===== src/rtl/pl1_pkg.sv =====
// Shared types and constants for the PL1 trigger acceptance block.
package pl1_pkg;

  typedef enum logic [1:0] {
    StIdle,
    StQual,
    StDead
  } state_e;

  localparam int unsigned TS_W_DEF = 32;
  localparam logic [15:0] CNT_SAT = 16'hFFFF;

  // Record layout at the default timestamp width; the FIFO stores {evnum, tstamp} flat.
  typedef struct packed {
    logic [15:0]         evnum;
    logic [TS_W_DEF-1:0] tstamp;
  } trig_rec_t;

  function automatic logic [15:0] sat_inc(input logic [15:0] v);
    return (v == CNT_SAT) ? v : v + 16'd1;
  endfunction

endpackage


===== src/rtl/trig_rec_fifo.sv =====
// Synchronous record FIFO with a registered head entry; full/empty come from a registered count.
module trig_rec_fifo #(
  parameter int unsigned FIFO_DEPTH = 4,
  parameter int unsigned DATA_W     = 48
) (
  input  logic              clk,
  input  logic              rst,
  input  logic              push,
  input  logic [DATA_W-1:0] push_data,
  input  logic              pop,
  output logic              full,
  output logic              empty,
  output logic [DATA_W-1:0] head
);

  localparam int unsigned AW = (FIFO_DEPTH > 1) ? $clog2(FIFO_DEPTH) : 1;
  localparam int unsigned CW = AW + 1;

  logic [DATA_W-1:0] mem_q [FIFO_DEPTH];
  logic [AW-1:0]     wr_ptr_q, rd_ptr_q, rd_ptr_nxt;
  logic [CW-1:0]     cnt_q, cnt_after_pop, cnt_d;
  logic [DATA_W-1:0] head_q, head_d;
  logic              push_en, pop_en;

  assign full    = (cnt_q == CW'(FIFO_DEPTH));
  assign empty   = (cnt_q == '0);
  assign push_en = push && !full;
  assign pop_en  = pop && !empty;
  assign head    = head_q;

  always_comb begin
    rd_ptr_nxt    = rd_ptr_q + AW'(pop_en);
    cnt_after_pop = cnt_q - CW'(pop_en);
    cnt_d         = cnt_after_pop + CW'(push_en);
    head_d        = head_q;
    // With nothing older left, the head is whatever gets pushed this cycle.
    if (cnt_after_pop == '0) begin
      if (push_en) head_d = push_data;
    end else begin
      head_d = mem_q[rd_ptr_nxt];
    end
  end

  always_ff @(posedge clk) begin
    if (push_en) mem_q[wr_ptr_q] <= push_data;
  end

  always_ff @(posedge clk or negedge rst) begin
    if (!rst) begin
      wr_ptr_q <= '0;
      rd_ptr_q <= '0;
      cnt_q    <= '0;
      head_q   <= '0;
    end else begin
      if (push_en) wr_ptr_q <= wr_ptr_q + AW'(1);
      rd_ptr_q <= rd_ptr_nxt;
      cnt_q    <= cnt_d;
      head_q   <= head_d;
    end
  end

endmodule


===== src/rtl/pl1_trig_accept.sv =====
// PL1 trigger acceptance: width qualification, veto, deadtime, event tagging and
// record buffering toward readout, with saturating run statistics.
module pl1_trig_accept
  import pl1_pkg::*;
#(
  parameter int unsigned FIFO_DEPTH = 4,
  parameter int unsigned TS_W       = 32
) (
  input  logic            clk,
  input  logic            rst,
  input  logic            ena,
  input  logic            clr,
  input  logic            trig_in,
  input  logic            veto,
  input  logic [3:0]      min_width,
  input  logic [15:0]     deadtime,
  output logic            out_valid,
  output logic [15:0]     out_evnum,
  output logic [TS_W-1:0] out_tstamp,
  input  logic            out_ready,
  output logic            busy,
  output logic [15:0]     n_raw,
  output logic [15:0]     n_vetoed,
  output logic [15:0]     n_dropped
);

  state_e          state_q, state_d;
  logic            prev_q;
  logic [TS_W-1:0] ts_q, ts_edge_q, ts_edge_d, rec_ts;
  logic [3:0]      hcnt_q, hcnt_d, mw_eff;
  logic [15:0]     dcnt_q, dcnt_d;
  logic [15:0]     evnum_q, n_raw_q, n_vetoed_q, n_dropped_q;
  logic            edge_det, qual, push, full, empty;
  logic [16+TS_W-1:0] head;

  assign edge_det = trig_in && !prev_q;
  assign mw_eff   = (min_width == 4'd0) ? 4'd1 : min_width;

  always_comb begin
    state_d   = state_q;
    hcnt_d    = hcnt_q;
    dcnt_d    = dcnt_q;
    ts_edge_d = ts_edge_q;
    rec_ts    = ts_edge_q;
    qual      = 1'b0;
    unique case (state_q)
      StIdle: begin
        if (edge_det) begin
          ts_edge_d = ts_q;
          rec_ts    = ts_q;
          hcnt_d    = 4'd1;
          if (mw_eff == 4'd1) qual = 1'b1;
          else                state_d = StQual;
        end
      end
      StQual: begin
        if (!trig_in) begin
          state_d = StIdle;
        end else begin
          hcnt_d = hcnt_q + 4'd1;
          if (hcnt_d == mw_eff) qual = 1'b1;
        end
      end
      StDead: begin
        if (dcnt_q == 16'd0) state_d = StIdle;
        else                 dcnt_d  = dcnt_q - 16'd1;
      end
      default: state_d = StIdle;
    endcase
    if (qual) begin
      if (veto) begin
        state_d = StIdle;
      end else begin
        state_d = StDead;
        dcnt_d  = deadtime;
      end
    end
    if (!ena) begin
      state_d = StIdle;
      hcnt_d  = 4'd0;
      dcnt_d  = 16'd0;
      qual    = 1'b0;
    end
  end

  // Full is sampled before this cycle's pop, so a full FIFO always drops.
  assign push = qual && !veto && !full;

  always_ff @(posedge clk or negedge rst) begin
    if (!rst) begin
      state_q   <= StIdle;
      prev_q    <= 1'b0;
      ts_q      <= '0;
      ts_edge_q <= '0;
      hcnt_q    <= 4'd0;
      dcnt_q    <= 16'd0;
    end else begin
      state_q   <= state_d;
      prev_q    <= trig_in;
      ts_edge_q <= ts_edge_d;
      hcnt_q    <= hcnt_d;
      dcnt_q    <= dcnt_d;
      if (ena) ts_q <= ts_q + TS_W'(1);
    end
  end

  always_ff @(posedge clk or negedge rst) begin
    if (!rst) begin
      evnum_q     <= 16'd0;
      n_raw_q     <= 16'd0;
      n_vetoed_q  <= 16'd0;
      n_dropped_q <= 16'd0;
    end else if (clr) begin
      evnum_q     <= 16'd0;
      n_raw_q     <= 16'd0;
      n_vetoed_q  <= 16'd0;
      n_dropped_q <= 16'd0;
    end else begin
      if (push)                n_raw_q     <= n_raw_q;
      if (push)                evnum_q     <= evnum_q + 16'd1;
      if (qual)                n_raw_q     <= sat_inc(n_raw_q);
      if (qual && veto)        n_vetoed_q  <= sat_inc(n_vetoed_q);
      if (qual && !veto && full) n_dropped_q <= sat_inc(n_dropped_q);
    end
  end

  trig_rec_fifo #(
    .FIFO_DEPTH (FIFO_DEPTH),
    .DATA_W     (16 + TS_W)
  ) u_fifo (
    .clk       (clk),
    .rst       (rst),
    .push      (push),
    .push_data ({evnum_q, rec_ts}),
    .pop       (out_ready),
    .full      (full),
    .empty     (empty),
    .head      (head)
  );

  assign out_valid  = !empty;
  assign out_evnum  = head[16+TS_W-1:TS_W];
  assign out_tstamp = head[TS_W-1:0];
  assign busy       = (state_q != StIdle) || full;
  assign n_raw      = n_raw_q;
  assign n_vetoed   = n_vetoed_q;
  assign n_dropped  = n_dropped_q;

endmodule


===== config.mk =====
export PLATFORM = ihp-sg13g2
export DESIGN_NAME = pl1_trig_accept
export DESIGN_NICKNAME = d
export VERILOG_FILES = /design/src/rtl/pl1_pkg.sv /design/src/rtl/trig_rec_fifo.sv /design/src/rtl/pl1_trig_accept.sv
export SDC_FILE = /design/constraint.sdc
export NUM_CORES = 1
export LEC_CHECK = 0
export ABC_AREA = 0
export BUFFER_PORTS_ARGS = -buffer_cell sg13g2_buf_2
export CAP_MARGIN = 25
export CORE_UTILIZATION = 45
export DETAILED_ROUTE_END_ITERATION = 12
export PLACE_DENSITY = 0.76
export SETUP_SLACK_MARGIN = 0.5
export SLEW_MARGIN = 0
export SYNTH_ARGS = -nofsm -noshare
export SYNTH_HDL_FRONTEND = slang
export SYNTH_SLANG_ARGS = --single-unit

===== constraint.sdc =====
create_clock -name clk -period 1.5 [get_ports clk]
set_input_delay 0.075 -clock clk [delete_from_list [all_inputs] [get_ports clk]]
set_output_delay 0.075 -clock clk [all_outputs]
set_load 0.05 [all_outputs]

# Yosys cells after proc, flatten, opt, wreduce, memory -nomap -nowiden
# Memories as Yosys holds them, arrays and structs flattened.
# Index checks and enable logic that the tools add are counted.
# word_totals
latchBits	0
n_memories	1
output_inout_bits	98
ramBits	192
in_bits	27
rom_bits	0
regBits	206
# mem_list
memory	depth	word_bits	read_ports	rd_ports_with_merged_regs	wr	line_no	rtl
u_fifo.mem_q	4	48	1	0	1	trig_rec_fifo.sv:19	logic [DATA_W-1:0] mem_q [FIFO_DEPTH];
# classes
reduce_logical	27
mul	0
n_addsub	11
bitwise	0
div_mod_pow	0
shift	0
n_lt_le_gt_ge	0
muxes	41
n_eq_ne	19
# op_table
operator	n
$mux 16	16
$mux 48	2
$add 16x1->16 const B	4
$mux 32	2
$eq 16x16->1 const B	3
$add 32x1->32 const B	1
$logic_not 16->1	1
$mux 4	4
$ne 4x4->1 const B	4
$sub 16x1->16 const B	1
$mux 2	7
$reduce_bool 2->1	5
$pmux 4 s2	1
$logic_and 1x1->1	7
$mux 1	7
$logic_not 3->1	2
$ne 2x2->1 const B	3
$ne 3x3->1 const B	2
$pmux 2 s3	1
$reduce_and 2->1	3
$add 4x1->4 const B	1
$eq 4x1->1 const B	1
$eq 4x4->1	1
$logic_not 1->1	4
15 further kinds	15

# Depth between registers and ports, before layout
# Gate-level depths: netlist of the first run.
# logic_depth
ltp_word	12
mapped_depth	13

# Cells and area by module
# Synthesis of the first run repeated with hierarchy kept, for this count alone.
# hier_totals
hier_cells	1671
area_unflattened_um2	35749.1
# modules_own_cells
module	cells_each	area_per_inst_um2	instances
trig_rec_fifo	884	21593.2	1
pl1_trig_accept	787	14155.9	1

# Worst setup path after synthesis of the first run
# No wires, ideal clock.
# synth_path
path_type	flip-flop to flip-flop
startpoint	register hcnt_q[0]
endpoint	memory u_fifo.mem_q[1][41]
path_stages_with_launch	14
t_required_ns	1.378
setup_ns	0.122
n_path_buf	7
period_less_slack_ns	1.639
setup_slack_ns	-0.139
arrival_ns	1.517
path_cell_list	dfrbpq_1 -> buf_16 -> and2_2 -> buf_8 -> and4_1 -> buf_1 -> a21o_1 -> a21o_2 -> buf_8 -> and4_1 -> buf_8 -> buf_16 -> buf_16 -> mux2_1
# synth_between
elab_chain_len	11
# synth_rtl
item	line_no	rtl
start, declared	pl1_trig_accept.sv:30	logic [3:0] hcnt_q, hcnt_d, mw_eff;
start signal, assigned	pl1_trig_accept.sv:101	hcnt_q <= hcnt_d;
$add 4x1->4	pl1_trig_accept.sv:60	hcnt_d = hcnt_q + 4'd1;
$eq 4x4->1	pl1_trig_accept.sv:61	if (hcnt_d == mw_eff) qual = 1'b1;
$mux 1	pl1_trig_accept.sv:61	
$mux 1	pl1_trig_accept.sv:57	if (!trig_in) begin
$pmux 1 s2	pl1_trig_accept.sv:46	unique case (state_q)
$mux 1	pl1_trig_accept.sv:78	if (!ena) begin
$logic_and 1x1->1 (2 in series)	pl1_trig_accept.sv:87	assign push = qual && !veto && !full;
$logic_and 1x1->1	trig_rec_fifo.sv:27	assign push_en = push && !full;
$mux 1	trig_rec_fifo.sv:45	if (push_en) mem_q[wr_ptr_q] <= push_data;
$mux 1 (implied by the code)	trig_rec_fifo.sv:45	
end, declared	trig_rec_fifo.sv:19	
# Every way passes these cells.

# Worst setup path in the final report of the first run
# layout_path
startpoint	register hcnt_q[0]
endpoint	register u_fifo.head_q[35] (netlist: u_fifo.head[35])
# layout_between
elab_chain_len	10
# layout_rtl
item	line_no	rtl
$add 4x1->4	pl1_trig_accept.sv:60	
$eq 4x4->1	pl1_trig_accept.sv:61	
$mux 1	pl1_trig_accept.sv:61	
$mux 1	pl1_trig_accept.sv:57	
$pmux 1 s2	pl1_trig_accept.sv:46	
$mux 1	pl1_trig_accept.sv:78	
$logic_and 1x1->1 (2 in series)	pl1_trig_accept.sv:87	
$logic_and 1x1->1	trig_rec_fifo.sv:27	
$ne 2x1->1 (no line)	--	
end signal, assigned	trig_rec_fifo.sv:53	head_q <= '0;
end signal, assigned	trig_rec_fifo.sv:58	head_q <= head_d;
end, declared	trig_rec_fifo.sv:22	logic [DATA_W-1:0] head_q, head_d;
# Every way passes these cells.
# A chain may end at the register's enable or synchronous reset.

==> summary.md, run 1 <==
| Metric | Value |
|---|---|
| Status | complete, but fails checks |
| Failing checks | negative setup slack |
| Mapped Avg Cell Area | 22.7 µm² |
| Crit end category | flip-flop |
| Post-DP HPWL | 46400 µm |
| Yosys top cell area share | 54.4% |
| Min-Delay Endpoint | dcnt_q[9]$_DFF_PN0_ |
| Sw Pwr | ~5.4 mW |
| Non-Filler Instances | 2130 |
| H-Tree Depth | 3 |
| Pre-antenna DRT Iters | 4 |
| WL final | 64700 µm |
| Utilization after layout | a little under three fifths |
| Clock Latency Late Sink | approximately 0.28 ns |
| Post-Route Setup TNS | -15.85 ns |
| Area grow syn2layout | 24.4% |
| Internal power | 24.8 mW |
| Switching Share | 17.7% |
| Global-route wire length before repair | 100000 µm |
| Flop-to-flop setup slack | -0.10 ns |
| Max-cap violation count | 0 |
| WL/cell | 30.4 µm |
| Dpl cells | approximately 2000 |
| Tightest Pin Transition | 0.320 ns |
| Num CTS Buffers | 59 |
| Setup Skew | 0.00843 ns |
| WP data required | 1.66 ns |
| Share of cells above drive strength 1 | 21.8% |
| Core footprint | 78800 µm² |
| Critical Path AT | 1.76 ns |
| Achievable frequency | 0.625 GHz |
| Synth warnings | 1 |
| RSZ-0062 raised after global routing | true |
| Vias in the first global route | approximately 14000 |
| GRT Overall Usage | 8.28% |
| # port buffers | 124 |
| Row Count | 74 |
| Largest net degree at the start of global routing | 9 |
| Overall die area | 101000 µm² |
| Clock tree sinks | 398 |
| Clock Path Buffers | 3 |
| Worst hold start | deadtime[9] |
| Hold Path Stages | 3 |
| Nets | approximately 2200 |
| Fill cell count | approximately 3700 |
| Area contributors post-synth | dfrbpq_1 (54%), mux2_1 (19%), mux4_1 (5.1%) |
| Most common cell after layout, fill and taps aside | dfrbpq_1 |
| Worst-path fanout max | 8 |
| Worst Setup Path Type | flip-flop to flip-flop |
| Routed via count | 12994 |
| Die Span X | roughly 320 µm |
| Number of library cell types mapped by synthesis | 38 |
| Placer Congestion | 0.506 |
| Max-slew headroom | 87.2% |
| Clock power frac | 31.3% |
| Hold Vio Cnt, Final | 0 |
| Reg clk slew, reported paths | about 0.030 ns |
| CTS root buffer | buf_16 |
| Synth Instances | 1582 |
| Routed Antenna Nets | 0 |
| Initial Util | roughly 46% |
| Worst R2R End | u_fifo.head[35]$_DFFE_PN0P_ |
| N_taps | 0 |
| Chip height | ~320 µm |
| Reg-to-reg startpoint | hcnt_q[0]$_DFFE_PN0P_ |
| I/O pin cnt | 125 |
| Hold Crit Class | primary input to flip-flop |
| Max-fanout violation count | 0 |
| Largest area contributor in the netlist | dfrbpq_1 |
| Final Slew Violations | 0 |
| Final worst slack | -0.100 ns |
| Post-detailed-route via-to-cell ratio | 6.10 |
| Pwr Density | 676 nW/µm² |
| Worst slack at placement | -0.203 ns |
| Sequential power share | 49.9% |
| CTS tree | done |
| Tmin final | 1.60 ns |
| Sequential fraction of the synthesis area | 54.4% |
| Final setup fails | between 200 and 300 |
| Crit start category | flip-flop |
| FF+latch count, synth | 398 |
| Drt initial violations | 708 |
| Tcrit/Tclk final | 107% |
| Mapped Area | 35900 µm² |
| LEAKAGE | between 2000 and 3000 nW |
| Gate power share | 18.8% |
| Commonest non-fill, non-tap cells in the layout | dfrbpq_1 (364), mux2_1 (362), buf_1 (197) |
| Register-to-Register Path Depth | 11 |
| Peak supply drop | ~9.6 mV |
| ANT cells | 0 |
| Initial antenna violation count | 0 |
| Congestion Overflow GR | 0 |
| # DRC | 0 |
[registers in the layout (all words and copies together), names as in the netlist, 16 cells and up]
name          cells
n_vetoed         16
u_fifo.head      48
ts_q             32
u_fifo.mem_q    192
n_raw            16
dcnt_q           16
ts_edge_q        32
evnum_q          16
n_dropped        16
[power by group through the flow]
stage               clock network, mW  registers (mW)  logic [mW]
finish                           9.45            15.0        5.68
global route                     9.88            15.1        5.93
CTS                              9.50            15.0        5.68
detailed placement                  0            15.2        5.34
global placement                    0            15.1        5.27
floorplan                           0            15.2        4.18
[worst max-delay path by stage]
| stage | startpoint | to | cells after the start |
|---|---|---|---|
| floorplan | hcnt_q[0]$_DFFE_PN0P_ | u_fifo.mem_q[3][32]$_DFFE_PP_ | 12 |
| global placement | min_width[2] | n_dropped[5]$_DFFE_PN0P_ | 10 |
| detailed placement | hcnt_q[0]$_DFFE_PN0P_ | u_fifo.head[41]$_DFFE_PN0P_ | 9 |
| CTS | hcnt_q[0]$_DFFE_PN0P_ | n_dropped[5]$_DFFE_PN0P_ | 9 |
| global route | hcnt_q[0]$_DFFE_PN0P_ | n_dropped[13]$_DFFE_PN0P_ | 9 |
| finish | hcnt_q[0]$_DFFE_PN0P_ | u_fifo.head[35]$_DFFE_PN0P_ | 11 |
[kinds of logic after synthesis]
family,after synthesis,share of synthesized area [%]
AO/OA/AOI/OAI,81,2.36
XOR/XNOR,51,2.06
buffers and inverters,245,7.30
flip-flops,398,54.4
multiplexers,417,23.8
other,1,0.0202
AND/OR/NAND/NOR,389,10.1
[cell usage after synthesis, drive strengths merged]
master,count
nor4,17
tiehi,1
and4,20
dfrbpq,398
and3,9
nand3b,7
nor2,79
xnor2,31
and2,26
xor2,20
inv,33
nand4,30
nand2b,5
a21oi,32
nand2,47
or4,3
a21o,19
o21ai,23
mux4,48
buf,212
a22oi,1
or3,9
mux2,369
nor3,27
nor2b,55
or2,3
a221oi,6
nand3,52
[repair_timing]
item / 4_1_cts / 5_1_grt
setup buffers: 53 / 25
hold buffers: 12 / 1
pin swaps: 45 / 18
resized for setup: 145 / 43
hold endpoints to repair: 12 / 1
endpoints found under the setup margin: 386 / 389
[layer usage]
layer	track usage, %	vias up	wire length [µm]
Metal2	21.5	5994	36700
Metal1	-	6772	-
Metal4	0.186	0	1490
Metal3	12.4	228	26600
Metal5	0	-	0
[through the flow]
step | hold WS [ns] | total power [mW] | area, µm²
global placement | 0.189 | 20.4 | 39400
global route | 0.00142 | 30.9 | 44600
finish | 0.0285 | 30.2 | 44600
detailed placement | 0.191 | 20.5 | 39400
CTS | 0.00100 | 30.2 | 44200
floorplan | 0.107 | 19.4 | 38000
[critical path: stages (launching register included)]
cell and delay [ns]:
dfrbpq_2 0.22, buf_1 0.09, xnor2_1 0.12, a21oi_2 0.10
a21o_1 0.15, a21oi_2 0.16, buf_1 0.11, buf_2 0.08
buf_8 0.08, buf_16 0.08, mux2_1 0.16, mux2_1 0.12
[final cells by class]
class / count / area, µm² / area share, %
Sequential cell: 398 / 19600 / 43.8
Multi-Input combinational cell: 938 / 14100 / 31.6
Timing Repair Buffer: 503 / 6430 / 14.4
Clock buffer: 65 / 2950 / 6.61
Tie cell: 192 / 1390 / 3.12
Inverter: 33 / 189 / 0.423
Clock inverter: 1 / 7.26 / 0.0163
Note: power is estimated with default switching activity, not from simulation.
==> run 2: changes to the inputs <==
- PLACE_DENSITY: 0.76 -> 0.72
- clock period: 1.5 -> 1.68 ns (I/O delays scaled with it)
==> run 2 against run 1 <==
  * Final cell count shrank 2.2%
  * Sequential share of layout area is 0.089 points higher
  * Register-to-register slack improved by 0.09 ns
  * Cell area down 0.15%
  * Highest routed layer unchanged
  * Wire length decreased by 1.1%
  * Setup slack gained 0.094 ns
  * Via count is 2.3% lower
  * Clock skew fell by 0.0028 ns
  * Largest power group unchanged
  * The flow still finishes with violations (negative setup slack)
  * Sequential power down 11%
  * Clock power shrank 11%
  * Global-route usage down 0.23 points
==> summary.md, run 2 (same netlist as run 1, synthesis figures left out) <==
| Metric | Value |
|---|---|
| Status | complete, but fails checks |
| Failing checks | negative setup slack |
| Initial antenna violation count | 0 (unchanged) |
| Chip height | 317 µm (unchanged) |
| Hold Vio Cnt, Final | 0 (unchanged) |
| GRT Overall Usage | 8.05% (-0.23 points) |
| Clock tree sinks | 398 (unchanged) |
| Post-route cell area | 44500 µm² (-0.15%) |
| Max-cap violation count | 0 (unchanged) |
| Final worst slack | -0.00639 ns (+0.0937 ns) |
| Register-to-Register Path Depth | 11 (unchanged) |
| Nets | 2106 (-2.1%) |
| Worst Setup Path Type | flip-flop to flip-flop |
| Post-detailed-route via-to-cell ratio | 6.09 (-0.16%) |
| Hold Crit Class | primary input to flip-flop |
| N_taps | 0 (unchanged) |
| CTS tree | done |
| Hold Path Stages | 3 (unchanged) |
| Post-DP HPWL | 45600 µm (-1.8%) |
| Tcrit/Tclk final | 100% (-6.3 points) |
| Switching Share | 17.8% (+0.070 points) |
| Internal power | 21.9 mW (-12%) |
| Congestion Overflow GR | 0 (unchanged) |
| WL/cell | 30.7 µm (+1.0%) |
| RSZ-0062 raised after global routing | true |
| Pwr Density | 598 nW/µm² (-12%) |
| Achievable frequency | 0.593 GHz (-5.1%) |
| Gate power share | 17.8% (-1.0 points) |
| H-Tree Depth | 3 (unchanged) |
| Crit path cell chain | nor2b_2 > a221oi_1 > buf_2 > buf_2 > buf_8 > and3_1 > a21oi_2 > buf_8 > buf_16 > nor4_2 > mux2_1 |
| Total power | 26.6 mW (-12%) |
| ANT cells | 0 (unchanged) |
| Fill cell count | 3773 (+0.80%) |
| Routed Antenna Nets | 0 (unchanged) |
| Buf/Inv on CP | 5 (unchanged) |
| Num CTS Buffers | 59 (unchanged) |
| Initial Util | 45.5% (unchanged) |
| WL final | 64000 µm (-1.1%) |
| Area grow syn2layout | 24.2% |
| # port buffers | 124 (unchanged) |
| WP data required | 1.84 ns (+0.18 ns) |
| Overall die area | 101000 µm² (unchanged) |
| Core footprint | 78800 µm² (unchanged) |
| Clock power frac | 31.7% (+0.4 points) |
| Largest register FFs | 192 (unchanged) |
| Sw Pwr | 4.74 mW (-11%) |
| CTS root buffer | buf_16 |
| Largest net degree at the start of global routing | 9 (unchanged) |
| I/O pin cnt | 125 (unchanged) |
| Clock Latency Late Sink | 0.28 ns (about the same) |
| Utilization after layout | 56.5% (-0.083 points) |
| Routed via count | 12693 (-2.3%) |
| Placer Congestion | 0.504 (-0.22%) |
| Commonest non-fill, non-tap cells in the layout | mux2_1 (362), dfrbpq_1 (358), tiehi (192) |
| Stages on worst setup path | 11 (unchanged) |
| Crit start category | flip-flop |
| Final Slew Violations | 0 (unchanged) |
| Worst-path fanout max | 7 (-1) |
| Vias in the first global route | 13415 (-3.7%) |
| Pre-antenna DRT Iters | 4 (unchanged) |
| Max-slew headroom | 86.8% (-0.43 points) |
| Smallest hold slack | 0.0473 ns (+0.0188 ns) |
| Biggest register | u_fifo.mem_q |
| Max-fanout violation count | 0 (unchanged) |
| Most common cell after layout, fill and taps aside | mux2_1 |
| CP max stage cell | a221oi_1 |
| Sequential power share | 50.5% (+0.6 points) |
| LEAKAGE | 2540 nW (about the same) |
| Global-route wire length before repair | 97300 µm (-2.7%) |
| Clock Path Buffers | 3 (unchanged) |
| Critical Path AT | 1.85 ns (+0.09 ns) |
| Row Count | 74 (unchanged) |
| Final setup fails | 5 (-98%) |
| Reg clk slew, reported paths | 0.03 ns (about the same) |
| Setup Skew | 0.00562 ns (-0.00281 ns) |
| Tightest Pin Transition | 0.331 ns (+0.0107 ns) |
| Die Span X | 317 µm (unchanged) |
| Share of cells above drive strength 1 | 21.6% (-0.19 points) |
| Drt initial violations | 595 (-16%) |
| Crit-path leading delay family | buffers and inverters |
| Crit end category | flip-flop |
| Post-Place Cell Area | 38400 µm² (-2.5%) |
| Worst path max stage delay | 0.22 ns (about the same) |
| Peak supply drop | 7.49 mV (-22%) |
| # DRC | 0 (unchanged) |
| Tmin final | 1.69 ns (+0.0863 ns) |
## run 2: cell count changes in the layout (fill, tap and decap cells not counted), moves of 5 or more
| cell | change |
|---|---|
| buf_1 | -27 |
| buf_16 | +13 |
| dfrbpq_2 | +6 |
| buf_8 | -13 |
| dfrbpq_1 | -6 |
| buf_4 | -5 |
| buf_2 | -17 |
## run 2: final cells by class
type	count	area [µm²]	share of cell area [%]
inverters	33	183	0.411
clock inverters	1	7.26	0.0163
flip-flops and latches	398	19600	43.9
multi-input cells	938	14100	31.6
repair buffers	457	6340	14.2
tie cells	192	1390	3.13
clock buffers	65	2950	6.62
## run 2: worst reg2reg max path, stage delays in order (launching register included)
cell and delay [ns]:
dfrbpq_2 0.21, nor2b_2 0.11, a221oi_1 0.22, buf_2 0.14
buf_2 0.08, buf_8 0.07, and3_1 0.12, a21oi_2 0.07
buf_8 0.11, buf_16 0.08, nor4_2 0.16, mux2_1 0.20
## run 2: routing by layer
metal / share of wire, % / GRT usage (%) / wire length, µm / vias up
Metal2: 55 / 20.3 / 35300 / 5794
Metal3: 43 / 12.5 / 27300 / 206
Metal1: - / - / - / 6693
Metal4: 2.2 / 0.223 / 1410 / 0
Metal5: 0 / 0 / 0 / -
## run 2: power groups by stage
stage	Clock (mW)	Combinational, mW	Sequential [mW]
floorplan	0	3.66	13.6
global placement	0	4.48	13.5
detailed placement	0	4.53	13.6
CTS	8.51	4.70	13.4
global route	8.86	4.95	13.5
finish	8.44	4.73	13.4
## run 2: what timing repair did
action                     in CTS  in global routing
hold endpoints to repair       16                  0
gates resized for setup       168                 78
hold buffers                   16                  0
setup buffers                  73                 34
setup endpoints to repair     360                360
pin swaps                      50                 30
## run 2: final timing paths
path / end / from / slack, ns
setup / recovery: n_vetoed[10]$_DFFE_PN0P_ / hcnt_q[0]$_DFFE_PN0P_ / -0.006
hold / removal: dcnt_q[0]$_DFF_PN0_ / deadtime[0] / 0.05
setup reg to reg: n_vetoed[10]$_DFFE_PN0P_ / hcnt_q[0]$_DFFE_PN0P_ / -0.006
hold reg to reg: ts_q[12]$_DFFE_PN0P_ / ts_q[12]$_DFFE_PN0P_ / 0.28
max in group asynchronous: n_raw[10]$_DFFE_PN0P_ / rst / 0.96
min in group asynchronous: n_dropped[9]$_DFFE_PN0P_ / rst / 0.23
## run 2: stage by stage
stage / setup slack, ns / setup TNS, ns / std cells
floorplan: 0.0920 / 0 / 1773
global route: -0.0839 / -4.79 / 2084
detailed placement: -0.266 / -9.68 / 1895
finish: -0.00639 / -0.0183 / 2084
CTS: 0.0234 / 0 / 2050
global placement: -0.132 / -8.78 / 1894
